`src/rtl/max_pool_2x2.sv`:
```
// 2x2 stride-2 max pooling over raster-order IN_DIM x IN_DIM frames.
// Optional build macro MAX_POOL_RELU_EN clamps negative pooled results to 0.
module max_pool_2x2 #(
    parameter int DATA_W = 36,
    parameter int IN_DIM = 12
) (
    input  logic              clk,
    input  logic              rst_n,
    input  logic              in_valid,
    input  logic [DATA_W-1:0] in_data,
    input  logic              clr,
    output logic              out_valid,
    output logic [DATA_W-1:0] out_data,
    output logic              out_last
);

    localparam int CW   = (IN_DIM > 2) ? $clog2(IN_DIM) : 1;
    localparam int HALF = IN_DIM / 2;
    localparam int HW   = (HALF > 1) ? $clog2(HALF) : 1;

    localparam logic [CW-1:0] LAST = CW'(IN_DIM - 1);

    localparam logic [1:0] IDLE = 2'd0;
    localparam logic [1:0] EVEN = 2'd1;
    localparam logic [1:0] ODD  = 2'd2;

    logic [1:0]                state;
    logic [1:0]                state_nxt;
    logic [CW-1:0]             row;
    logic [CW-1:0]             col;
    logic signed [DATA_W-1:0]  pair;
    logic signed [DATA_W-1:0]  linebuf [HALF];

    logic                      accept;
    logic                      col_end;
    logic                      row_end;
    logic                      odd_row;
    logic                      odd_col;
    logic                      complete;
    logic                      lb_write;
    logic [HW-1:0]             half_idx;
    logic signed [DATA_W-1:0]  sample;
    logic signed [DATA_W-1:0]  even_max;
    logic signed [DATA_W-1:0]  top_max;
    logic signed [DATA_W-1:0]  quad_max;
    logic signed [DATA_W-1:0]  result;

    function automatic logic signed [DATA_W-1:0] smax(
        input logic signed [DATA_W-1:0] a,
        input logic signed [DATA_W-1:0] b
    );
        return (a > b) ? a : b;
    endfunction

    assign accept   = in_valid & ~clr;
    assign col_end  = (col == LAST);
    assign row_end  = (row == LAST);
    assign odd_row  = (state == ODD);
    assign odd_col  = col[0];
    assign complete = accept & odd_row & odd_col;
    assign lb_write = accept & ~odd_row & odd_col;
    assign half_idx = HW'(col >> 1);
    assign sample   = $signed(in_data);

    assign even_max = smax(pair, sample);
    assign top_max  = smax(linebuf[half_idx], pair);
    assign quad_max = smax(top_max, sample);

    always_comb begin
        result = quad_max;
`ifdef MAX_POOL_RELU_EN
        if (quad_max[DATA_W-1]) begin
            result = '0;
        end
`endif
    end

    // Row parity lives in the state; the last row is always odd.
    always_comb begin
        state_nxt = state;
        if (clr) begin
            state_nxt = IDLE;
        end else if (accept) begin
            unique case (state)
                IDLE: state_nxt = EVEN;
                EVEN: state_nxt = col_end ? ODD : EVEN;
                ODD: begin
                    if (col_end) begin
                        state_nxt = row_end ? IDLE : EVEN;
                    end
                end
                default: state_nxt = IDLE;
            endcase
        end
    end

    always_ff @(posedge clk or negedge rst_n) begin
        if (!rst_n) begin
            state <= IDLE;
            row   <= '0;
            col   <= '0;
        end else begin
            state <= state_nxt;
            if (clr) begin
                row <= '0;
                col <= '0;
            end else if (accept) begin
                if (col_end) begin
                    col <= '0;
                    row <= row_end ? '0 : row + CW'(1);
                end else begin
                    col <= col + CW'(1);
                end
            end
        end
    end

    always_ff @(posedge clk or negedge rst_n) begin
        if (!rst_n) begin
            pair <= '0;
            for (int i = 0; i < HALF; i++) begin
                linebuf[i] <= '0;
            end
        end else begin
            if (accept && !odd_col) begin
                pair <= sample;
            end
            if (lb_write) begin
                linebuf[half_idx] <= even_max;
            end
        end
    end

    always_ff @(posedge clk or negedge rst_n) begin
        if (!rst_n) begin
            out_valid <= 1'b0;
            out_last  <= 1'b0;
            out_data  <= '0;
        end else begin
            out_valid <= complete;
            out_last  <= complete & row_end & col_end;
            if (complete) begin
                out_data <= result;
            end
        end
    end

endmodule

```
`config.mk`:
```
export PLATFORM = ihp-sg13g2
export DESIGN_NAME = max_pool_2x2
export DESIGN_NICKNAME = d
export VERILOG_FILES = /design/src/rtl/max_pool_2x2.sv
export SDC_FILE = /design/constraint.sdc
export NUM_CORES = 1
export LEC_CHECK = 0
export BUFFER_PORTS_ARGS = -buffer_cell sg13g2_buf_4
export CORE_MARGIN = 18
export CORE_UTILIZATION = 50
export DETAILED_ROUTE_END_ITERATION = 7
export GPL_TIMING_DRIVEN = 0
export PLACE_DENSITY = 0.77
export SYNTH_ARGS = -nofsm -noshare
export SYNTH_HDL_FRONTEND = slang
export SYNTH_SLANG_ARGS = --single-unit
export TNS_END_PERCENT = 20
```
`constraint.sdc`:
```
create_clock -name clk -period 4.59 [get_ports clk]
set_input_delay 0.918 -clock clk [delete_from_list [all_inputs] [get_ports clk]]
set_output_delay 0.918 -clock clk [all_outputs]
set_load 0.01 [all_outputs]
```
Word-level counts from Yosys, hierarchy flattened
Cells that the tools add are included.

Flip-flop bits (word level): 300. Logic and storage cells: 65. Input port bits: 40. Output and inout bits: 38.

Bitwise gates (word level): 10. $lt $le $gt $ge: 5. Reductions and logical operators: 8. Mux-type cells: 22. Equal/unequal tests: 5. $add $sub $neg: 2.

Operators by type and width (number): 216-bit bitwise mux (1); 36-bit 2-to-1 mux (6); 36-bit binary-select mux with 3-bit select (1); 36-bit demux with 3-bit select (1); 36-bit > comparator (3); 4-bit 2-to-1 mux (7); 4-bit by 1-bit adder with 4-bit output, second input constant (2); 4-bit == test, second input constant (2); 2-bit 2-to-1 mux (4); 1-bit AND (7); 2-bit case mux with 3 select lines (1); 4-bit greater-or-equal comparator, second input constant (1); 4-bit by 1-bit < comparator with 1-bit output, second input constant (1); 3-bit NOT with 4-bit output (1); 2-bit AND reduction (2); 2-bit nonzero test (2); 3-bit != test, second input constant (1); 2-bit by 1-bit == test with 1-bit output, second input constant (1); 2-bit == test, second input constant (1); 1-bit logical AND (2); 2-bit zero test (1); 1-bit NOT (2); 1-bit zero test (1); 1-bit 2-to-1 mux (1).

Depth between registers and ports, before layout
Gate-level depths: netlist of the first run.

Depth in word-level cells: 8. Gate-level depth with buffers: 31.

Least setup slack after synthesis of the first run
No wires, ideal clock.

Path type: input to register. From: input in_data[0]. To: register linebuf[130] (netlist bit). Setup slack: 1.282 ns. Arrival: 3.178 ns. Cell stages on the path: 23. Required time: 4.460 ns. Path through: buf_1 > nand2b_1 > buf_1 > a21oi_1 > nor3_1 > o21ai_1 > a221oi_1 > nor3_1 > a221oi_1 > nor3_1 > nor2_1 > a221oi_1 > o21ai_1 > a22oi_1 > o21ai_1 > a21oi_1 > nand2_1 > nand2_1 > buf_1 > buf_2 > mux2_1 > buf_1 > o21ai_1.

Longest elaborated chain between the ends: 3.

RTL lines: start, declared (line 10) `input logic [DATA_W-1:0] in_data,`; 36-bit > comparator (line 52) `return (a > b) ? a : b;`; 36-bit 2-to-1 mux (line 52); 216-bit bitwise mux (line 129) `linebuf[half_idx] <= even_max;`; end signal, assigned by index (line 129); end, declared (line 32) `logic signed [DATA_W-1:0] linebuf [HALF];`.

Every way passes these cells. A chain may end at the register's enable or synchronous reset.

Worst setup path after layout of the first run
From: register col[1]. To: register out_data[22].

Longest elaborated chain between the ends: 8.

RTL lines: start, declared (line 30) `logic [CW-1:0] col;`; start signal, assigned (line 112) `col <= col + CW'(1);`; 3-bit NOT with 4-bit output (not written as such) (*) (line 66) `assign top_max = smax(linebuf[half_idx], pair);`; 36-bit binary-select mux with 3-bit select (*) (line 66); 36-bit 2-to-1 mux (not written as such) (*) (2 in a row) (line 66); 36-bit > comparator (line 52); 36-bit 2-to-1 mux (*) (line 52); 36-bit > comparator (line 52); 36-bit 2-to-1 mux (*) (line 52); end signal, assigned (line 143) `out_data <= result;`; end, declared (line 13) `output logic [DATA_W-1:0] out_data,`.

Mark *: on every way between the ends. The rest lies on a longest branch, timed or not. The select of a mux whose other input is x is not followed.

==> results of run 1 <==
-- worst max-delay path, delay by kind of cell (launching register included) --
| family | cells | cell delay, ps |
|---|---|---|
| compound gates | 9 | 1300 |
| simple gates | 8 | 930 |
| buf+inv | 18 | 1890 |
| flops | 1 | 190 |
-- layout make-up --
type	count	area, um2
plain buffers	300	3560
fillers	3596	28500
flip-flops and latches	300	14700
inverters	127	720
multi-input cells	1610	16400
repair buffers	296	3190
clock inverters	1	10.9
clock buffers	49	2030
-- layer usage --
layer	vias up	track usage, %	wire (um)
Metal3	1379	24.6	47500
Metal1	8859	-	-
Metal5	-	0.243	1290
Metal4	104	1.43	9980
Metal2	9170	31.4	42300
-- sequential cells by signal, summed over array words and instances, names as in the netlist --
name	flops
row	4
state	2
pair	36
col	4
out_last	1
out_data	36
out_valid	1
linebuf	216
-- worst max-delay path by stage --
stage / startpoint / endpoint / slack [ps] / depth (start not counted)
after floorplan: in_data[0] / linebuf[130]$_DFFE_PN0P_ / 1280 / 23
after global placement: col[2]$_DFFE_PN0P_ / out_data[29]$_DFFE_PN0P_ / 390 / 27
after detailed placement: col[1]$_DFFE_PN0P_ / out_data[31]$_DFFE_PN0P_ / -1890 / 38
after CTS: col[1]$_DFFE_PN0P_ / out_data[22]$_DFFE_PN0P_ / 2 / 38
after global routing: col[1]$_DFFE_PN0P_ / out_data[33]$_DFFE_PN0P_ / -60 / 36
final: col[1]$_DFFE_PN0P_ / out_data[22]$_DFFE_PN0P_ / 120 / 35
-- through the flow --
stage / hold slack (ps) / total power [mW] / TNS (ps) / instances
after floorplan: 260 / 6.14 / 0 / 2338
after global placement: 270 / 6.79 / 0 / 2379
after detailed placement: 273 / 6.98 / -62580 / 2570
after CTS: 281 / 9.32 / 0 / 2668
after global routing: 290 / 9.86 / -829 / 2683
final: 278 / 9.57 / 0 / 2683
-- cell families after synthesis --
logic type / after synthesis / synth area share [%]
and+or+nand+nor: 802 / 19.2
DFF: 300 / 41.7
xor gates and xnor gates: 48 / 1.98
buffers and inverters: 428 / 12.0
AOI/OAI and AO/OA: 636 / 18.6
muxes: 124 / 6.45
-- report_power, final --
group	switching (mW)	internal, mW
Combinational	1.85	1.53
Sequential	0.0898	3.88
Clock	0.806	1.41
Total	2.75	6.82
-- repair_timing --
action | CTS | global route
setup buffers | 49 | 23
pin swaps | 30 | 44
gates resized for setup | 113 | 47
endpoints found under the setup margin | 35 | 35
-- placed cells by master, fill, tap and decap left out, types with 7 or more instances in the layout --
cell / n
a221oi_1: 55
buf_16: 61
o21ai_1: 238
or4_1: 8
buf_4: 90
and3_1: 12
buf_1: 381
nor3_1: 36
nor2b_1: 42
a22oi_1: 74
nor2_2: 7
buf_2: 50
nand4_1: 21
nor2_1: 208
nand2b_1: 48
nor4_1: 17
xnor2_1: 37
xor2_1: 11
a21oi_1: 185
or3_1: 11
or2_1: 16
and2_1: 21
nand3_1: 51
nand2_1: 274
buf_8: 63
a21o_1: 57
nor4_2: 11
mux2_1: 122
dfrbpq_1: 299
a21oi_2: 27
inv_1: 123
-- Yosys cell counts, types with 21 or more instances --
master	number
o21ai_1	238
buf_2	32
nor2b_1	43
buf_8	25
nand2_1	275
nor3_1	37
buf_4	30
dfrbpq_1	300
buf_1	197
a22oi_1	74
mux2_1	123
inv_1	123
nand2b_1	48
nand3_1	51
xnor2_1	37
a21oi_1	185
nor2_1	210
a21o_1	57
nor4_1	22
nand4_1	21
a21oi_2	27
and2_1	21
a221oi_1	55
==> metrics.md, run 1 <==
| Metric | Value |
|---|---|
| Status | completed |
| H-tree Lvls | 3 |
| Die Y | 301 um |
| GRT Overall Usage | 14.2% |
| Initial antenna violation count | 0 |
| Max_cap viols | 0 |
| Global route total overflow | 0 |
| Wirelength, routed | 101000 um |
| Startpoint types | flop |
| TritonCTS buffer count | 47 |
| Register bit total from synthesis | 300 |
| Die width | 301 um |
| Pins over their fanout limit | 0 |
| Post-synthesis sequential area ratio | 41.7% |
| Syn_area_per_cell | 15.1 um2 |
| WS Path Type | flop to flop |
| I/O Pins | 78 |
| Syn. warnings | 1 |
| R2R depth | 35 |
| Final worst-path cycle share | 97.3% |
| CP Max Fanout | 8 |
| Vias in the first global route | 18500 |
| Crit path largest cell delay | 340 ps |
| Cells after Synth | 2338 |
| Cell mode on critical path | buf_8 |
| DRT Pass-1 Iters | 5 |
| Final GP Congestion | 0.561 |
| Max frequency | 224 MHz |
| Hold endpoint | linebuf[139]$_DFFE_PN0P_ |
| Reg-to-reg setup timing slack | 120 ps |
| Final Hold Fails | 0 |
| Clock slew at reported path FFs | 30 ps |
| Crit-path slowest cell | a221oi_1 |
| Final Cell Area | 0.0406 mm2 |
| Die area | 0.0908 mm2 |
| Least-Margin Pin Slew | 432 ps |
| Synth top area share | 41.7% |
| Worst VDD drop | 4.84 mV |
| # DRC | 0 |
| Antenna viol nets, final | 0 |
| Starting Density | 50.9% |
| Largest net degree at the start of global routing | 9 |
| Syn Nets | 2378 |
| Final Max Tran Viols | 0 |
| Count of cell types in the netlist | 40 |
| Pwr/cell area | 236 mW/mm2 |
| Post-DP HPWL | 79400 um |
| Routed len/inst | 37.6 um |
| Vias | 19500 |
| Final core utilization | 58.7% |
| P_leak | 2080 nW |
| Dominant synthesized flop cell | dfrbpq_1 |
| # hold bufs at CTS | 0 |
| Clock Skew | 13.6 ps |
| P&R area growth vs syn | 15.2% |
| First-pass GRT wire length | 146000 um |
| Hold Path Stages | 2 |
| Crit path capture type | flop |
| Antenna diodes | 0 |
| Worst skew pair latency | 320 ps |
| Req. time, crit path | 4770 ps |
| CTS tree | built |
| Via-per-instance ratio | 7.27 |
| R2r endpoint | out_data[22]$_DFFE_PN0P_ |
| Worst EP arrival | 4650 ps |
| Proportion of layout cells with a drive suffix above 1 | 12.2% |
| Root Driver | buf_8 |
| Final nets | 2722 |
| Tap Cells | 0 |
| Relative slew slack | 82.8% |
| R2R Path Start | col[1]$_DFFE_PN0P_ |
| Placed inst area | 0.0372 mm2 |
| Fin worst setup slack | 122 ps |
| Final setup vio count | 0 |
| Synth area leader | dfrbpq_1 |
| Pre-CTS setup slack | -1890 ps |
| Hold Crit Start | linebuf[139]$_DFFE_PN0P_ |
| Clk sinks | 300 |
| Final min period | 4470 ps |
| Initial DRC Count | 1821 |
| Min-Delay Path Class | flop to flop |
| Post-Syn Area | 0.0352 mm2 |
| Core Footprint | 0.0691 mm2 |
| Max Buffers Root-to-Sink | 3 |
| I/O Buffers | 41 |
| Rows | 69 |
| Top cells by area, synth | dfrbpq_1 (42%), mux2_1 (6.3%), o21ai_1 (6.1%) |
Note: power is estimated with default switching activity, not from simulation.
==> run 2: changes to the inputs <==
Settings changed: CTS_BUF_LIST set to sg13g2_buf_8, PLACE_DENSITY 0.77 to 0.8.
Clock period 4.59 ns to 3.9 ns, I/O delays scaled along.
==> run 2 against run 1 <==
Against the previous run:
- the run now ends with negative setup slack unresolved
- critical path depth decreased by 3
- via count increased by 4.8%
- global-route usage up 0.21 points
- sequential power is 18% higher
- setup slack got worse by 650 ps
- worst hold slack better by 7.0 ps
- clock-buffer cell count is the same
- fmax is 0.92% higher
- cell count is 2.2% higher
- combinational power grew 36%
- critical endpoint unchanged
- largest power group unchanged
- highest routed layer unchanged
==> metrics.md, run 2 (synthesis gave the netlist of run 1 again) <==
| Metric | Value |
|---|---|
| P_leak | 2070 nW |
| Final worst-path cycle share | 114% |
| Clock slew at reported path FFs | 40 ps |
| Crit-path slowest cell | a221oi_1 |
| Starting Density | 50.9% |
| Post-DP HPWL | 78800 um |
| Worst EP arrival | 4590 ps |
| Final GP Congestion | 0.567 |
| Initial DRC Count | 2284 |
| Failing checks | negative setup slack |
| Worst skew pair latency | 300 ps |
| # DRC | 0 |
| Worst hold margin | 285 ps |
| Die Y | 301 um |
| Fin Setup TNS | -16570 ps |
| Worst VDD drop | 19.7 mV |
| Vias | 20500 |
| Pins over their fanout limit | 0 |
| Largest net degree at the start of global routing | 9 |
| I/O Buffers | 41 |
| Hold Path Stages | 2 |
| Largest regs | linebuf x216, out_data x36, pair x36 |
| Crit path buffers/inverters | 14 |
| Min-Delay Path Class | flop to flop |
| H-tree Lvls | 3 |
| Pwr/cell area | 266 mW/mm2 |
| GRT Overall Usage | 14.5% |
| Core Footprint | 0.0691 mm2 |
| R2R depth | 32 |
| Clk pwr share | 16.0% |
| CTS tree | built |
| Final nets | 2781 |
| Final min period | 4430 ps |
| Pre-CTS setup slack | -2560 ps |
| Clk sinks | 300 |
| Cell family with most CP delay | buffers and inverters |
| Startpoint types | flop |
| Crit path capture type | flop |
| Seq pwr share | 42.3% |
| Hold endpoint | linebuf[59]$_DFFE_PN0P_ |
| Status | finished with violations |
| Switch share | 30.0% |
| Final Max Tran Viols | 0 |
| Hold Crit Start | linebuf[59]$_DFFE_PN0P_ |
| WS Path Type | flop to flop |
| P&R area growth vs syn | 18.0% |
| Tap Cells | 0 |
| R2R Path Start | col[1]$_DFFE_PN0P_ |
| Antenna viol nets, final | 0 |
| Max FFs per register | 216 |
| Crit path largest cell delay | 280 ps |
| Final setup vio count | 35 |
| Wirelength, routed | 105000 um |
| Fin worst setup slack | -527 ps |
| Most frequent cells in the layout | buf_1 (416), dfrbpq_1 (298), nand2_1 (268) |
| Global route total overflow | 0 |
| Switching Power | 3.31 mW |
| Least-Margin Pin Slew | 396 ps |
| Initial antenna violation count | 0 |
| Clock Skew | 19.6 ps |
| # hold bufs at CTS | 0 |
| Relative slew slack | 84.2% |
| Comb pwr share | 41.7% |
| Register bank with the most flops | linebuf |
| DRT Pass-1 Iters | 5 |
| Via-per-instance ratio | 7.46 |
| Max_cap viols | 0 |
| Leading cell type in the layout, fill and taps excluded | buf_1 |
| First-pass GRT wire length | 149000 um |
| Max Buffers Root-to-Sink | 3 |
| Die width | 301 um |
| Die area | 0.0908 mm2 |
| Antenna diodes | 0 |
| R2r endpoint | out_data[22]$_DFFE_PN0P_ |
| TritonCTS buffer count | 47 |
| I/O Pins | 78 |
| CP Max Fanout | 8 |
| Max frequency | 226 MHz |
| Internal Power | 7.73 mW |
| Root Driver | buf_8 |
| Vias in the first global route | 18700 |
| Reg-to-reg setup timing slack | -530 ps |
| Routed len/inst | 38.3 um |
| Final Hold Fails | 0 |
| RSZ-0062 raised after global routing | yes |
| Rows | 69 |
| Proportion of layout cells with a drive suffix above 1 | 13.5% |
| Req. time, crit path | 4060 ps |
[run 2: layout make-up]
type	instances	area, um2
Clock buffer	49	1160
Fill cell	3427	27600
Sequential cell	300	14700
Inverter	127	744
Clock inverter	1	10.9
Buffer	292	3630
Multi-Input combinational cell	1610	16400
Timing Repair Buffer	363	4880
[run 2: per-stage QoR]
step / util [%] / power, mW / std cells / cell area (um2)
final: 60.1 / 11.0 / 2742 / 41600
after global routing: 60.1 / 11.3 / 2742 / 41600
after CTS: 58.5 / 10.4 / 2703 / 40500
after detailed placement: 53.8 / 8.20 / 2567 / 37200
after global placement: 51.8 / 7.98 / 2379 / 35800
after floorplan: - / 7.22 / 2338 / 35200
[run 2: worst max path at each step]
stage | start | endpoint | slack, ps | cells after the start
2_1_floorplan | col[1]$_DFFE_PN0P_ | out_data[23]$_DFFE_PN0P_ | 660 | 27
3_3_place_gp | col[2]$_DFFE_PN0P_ | out_data[27]$_DFFE_PN0P_ | -270 | 27
3_5_place_dp | col[1]$_DFFE_PN0P_ | out_data[22]$_DFFE_PN0P_ | -2560 | 38
4_1_cts | col[1]$_DFFE_PN0P_ | out_data[21]$_DFFE_PN0P_ | -320 | 36
5_1_grt | col[1]$_DFFE_PN0P_ | out_data[19]$_DFFE_PN0P_ | -700 | 33
6_report | col[1]$_DFFE_PN0P_ | out_data[22]$_DFFE_PN0P_ | -530 | 32
[run 2: per-layer routing]
| layer | GRT usage (%) | wire length [um] | vias up |
|---|---|---|---|
| Metal5 | 0.148 | 1460 | - |
| Metal4 | 2.14 | 12700 | 138 |
| Metal3 | 24.3 | 47400 | 1745 |
| Metal2 | 32.1 | 43500 | 9582 |
| Metal1 | - | - | 8990 |
[run 2: worst register-to-register path, delay by kind of cell (launching register included)]
| kind | cells | stage delay, ps |
|---|---|---|
| buffers and inverters | 14 | 1370 |
| XOR/XNOR | 1 | 80 |
| flip-flops | 1 | 250 |
| AO/OA/AOI/OAI | 8 | 1200 |
| multiplexers | 3 | 510 |
| AND/OR/NAND/NOR | 6 | 890 |
[run 2: power by group through the flow]
stage               clock (mW)  combinational (mW)  sequential (mW)
floorplan                    0                2.55             4.67
detailed placement           0                3.50             4.70
global route              1.84                4.81             4.68
finish                    1.76                4.61             4.67
CTS                       1.73                4.02             4.66
global placement             0                3.27             4.71
[run 2: what timing repair did]
action                     in CTS  in global routing
resized for setup             202                 88
setup buffers                  90                 52
setup endpoints to repair      35                180
pin swaps                      59                 84
==> run 3: changes to the inputs <==
Settings changed: CORE_MARGIN 18 to unset.
==> run 3 against run 2 <==
Against the previous run:
- the flow still finishes with violations (negative setup slack)
- setup slack better by 100 ps
- cell count is 0.29% higher
- die area is 0.66% lower
- register-to-register slack better by 100 ps
- clock-buffer cell count stayed put
- critical endpoint unchanged
==> metrics.md, run 3 (synthesis gave the netlist of run 1 again) <==
| Metric | Value |
|---|---|
| Die area | 0.0902 mm2 |
| Reg-to-reg setup timing slack | -420 ps |
| Routed len/inst | 38.1 um |
| Wirelength, routed | 105000 um |
| Cell mode on critical path | buf_16 |
| Startpoint types | flop |
| Clock Skew | 12.3 ps |
| Wl on Metal2 | 43300 um |
| Relative slew slack | 84.3% |
| Worst VDD drop | 7.55 mV |
| Leading cell type in the layout, fill and taps excluded | buf_1 |
| Antenna diodes | 0 |
| Metal3 routed WL | 47300 um |
| Vias in the first global route | 18600 |
| Root Driver | buf_8 |
| Crit-path slowest cell | a221oi_1 |
| Starting Density | 50.9% |
| Final min period | 4320 ps |
| Failing checks | negative setup slack |
| Die Y | 300 um |
| CP Max Fanout | 8 |
| Placed cell count | 2567 |
| Pins over their fanout limit | 0 |
| Min-Delay Path Class | flop to flop |
| Antenna viol nets, final | 0 |
| Number of fill cells | 3440 |
| Seq pwr share | 42.8% |
| R2R Path Start | col[3]$_DFFE_PN0P_ |
| Final Hold Fails | 0 |
| Final GP Congestion | 0.574 |
| Internal Power | 7.64 mW |
| TritonCTS buffer count | 47 |
| Proportion of layout cells with a drive suffix above 1 | 13.6% |
| CTS tree | built |
| WS Path Type | flop to flop |
| Vias | 20600 |
| Initial antenna violation count | 0 |
| Pwr/cell area | 264 mW/mm2 |
| Initial DRC Count | 2184 |
| I/O Pins | 78 |
| Metal4 routed WL | 12400 um |
| First-pass GRT wire length | 149000 um |
| Worst EP arrival | 4480 ps |
| Multi-input logic area | 0.0164 mm2 |
| Max FFs per register | 216 |
| Tap Cells | 0 |
| H-tree Lvls | 3 |
| Fin worst setup slack | -422 ps |
| Largest net degree at the start of global routing | 9 |
| Crit. Startpoint | col[3]$_DFFE_PN0P_ |
| I/O Buffers | 41 |
| Switching Power | 3.27 mW |
| Tot Pwr | 10.9 mW |
| R2R depth | 33 |
| Crit path capture type | flop |
| DRT Pass-1 Iters | 5 |
| Final Max Tran Viols | 0 |
| Largest regs | linebuf x216, out_data x36, pair x36 |
| P&R area growth vs syn | 17.6% |
| Status | finished with violations |
| Least-Margin Pin Slew | 395 ps |
| Comb pwr share | 41.1% |
| Final worst-path cycle share | 111% |
| Max_cap viols | 0 |
| Max frequency | 231 MHz |
| Clock slew at reported path FFs | 40 ps |
| RSZ-0062 raised after global routing | yes |
| Clk pwr share | 16.1% |
| Worst skew pair latency | 300 ps |
| Most frequent cells in the layout | buf_1 (415), dfrbpq_1 (299), nand2_1 (270) |
| R2r endpoint | out_data[22]$_DFFE_PN0P_ |
| Non-Filler Instances | 2750 |
| Final nets | 2787 |
| Global route total overflow | 0 |
| Reg area | 0.0147 mm2 |
| Post-DP HPWL | 78900 um |
| Switch share | 30.0% |
| Crit path largest cell delay | 310 ps |
| Max Buffers Root-to-Sink | 3 |
| Core Footprint | 0.0691 mm2 |
| Register bank with the most flops | linebuf |
| GRT Overall Usage | 14.5% |
| Clk sinks | 300 |
| Final setup vio count | 35 |
| Worst hold margin | 286 ps |
| Die width | 300 um |
| Crit path to | out_data[22]$_DFFE_PN0P_ |
| Req. time, crit path | 4060 ps |
| Via-per-instance ratio | 7.49 |
| P_leak | 2070 nW |
| Rows | 69 |
| # DRC | 0 |
==> run 3: worst min-delay path by stage <==
stage | from | depth (start not counted) | to
2_1_floorplan | linebuf[117]$_DFFE_PN0P_ | 2 | linebuf[117]$_DFFE_PN0P_
3_3_place_gp | linebuf[131]$_DFFE_PN0P_ | 2 | linebuf[131]$_DFFE_PN0P_
3_5_place_dp | linebuf[124]$_DFFE_PN0P_ | 2 | linebuf[124]$_DFFE_PN0P_
4_1_cts | linebuf[124]$_DFFE_PN0P_ | 2 | linebuf[124]$_DFFE_PN0P_
5_1_grt | linebuf[116]$_DFFE_PN0P_ | 2 | linebuf[116]$_DFFE_PN0P_
6_report | linebuf[135]$_DFFE_PN0P_ | 2 | linebuf[135]$_DFFE_PN0P_
==> run 3: layer usage <==
| layer | vias up | track usage (%) | share of wire (%) |
|---|---|---|---|
| Metal1 | 8998 | - | - |
| Metal2 | 9583 | 32.4 | 41 |
| Metal5 | - | 0.257 | 1.5 |
| Metal3 | 1842 | 24.5 | 45 |
| Metal4 | 165 | 1.59 | 12 |
==> run 3: final cells by class <==
class	count	area share, %
clock inverter	3	0.0438
buffer	294	8.89
clock buffer	49	2.79
inverter	127	1.80
multi-input combinational	1610	39.7
sequential	300	35.5
timing repair buffer	367	11.3
==> run 3: metrics by stage <==
stage / setup WS (ps) / TNS (ps) / instance area, um2 / utilization (%)
2_1_floorplan: 661 / 0 / 35200 / -
3_3_place_gp: -264 / -8410 / 35800 / 51.8
3_5_place_dp: -2560 / -119860 / 37200 / 53.8
4_1_cts: -329 / -10230 / 40500 / 58.6
5_1_grt: -592 / -19630 / 41400 / 59.9
6_report: -422 / -13370 / 41400 / 59.9
==> run 3: repair_timing <==
action,in CTS,in global routing
setup endpoints to repair,53,186
endpoints found under the hold margin,0,0
hold buffers,0,0
resized for setup,208,66
pin swaps,62,84
setup buffers,90,55
==> run 3: power by group through the flow <==
stage	registers, mW	logic [mW]	clock network [mW]
after detailed placement	4.70	3.51	0
after floorplan	4.67	2.55	0
after CTS	4.66	4.05	1.72
final	4.67	4.49	1.75
after global placement	4.71	3.27	0
after global routing	4.69	4.71	1.83
==> run 3: worst max-delay path: cells and delay by family, from the launching register on <==
kind | cells | cell delay, ps
flops | 1 | 190
simple gates | 10 | 1180
compound gates | 7 | 1100
buf+inv | 16 | 1700
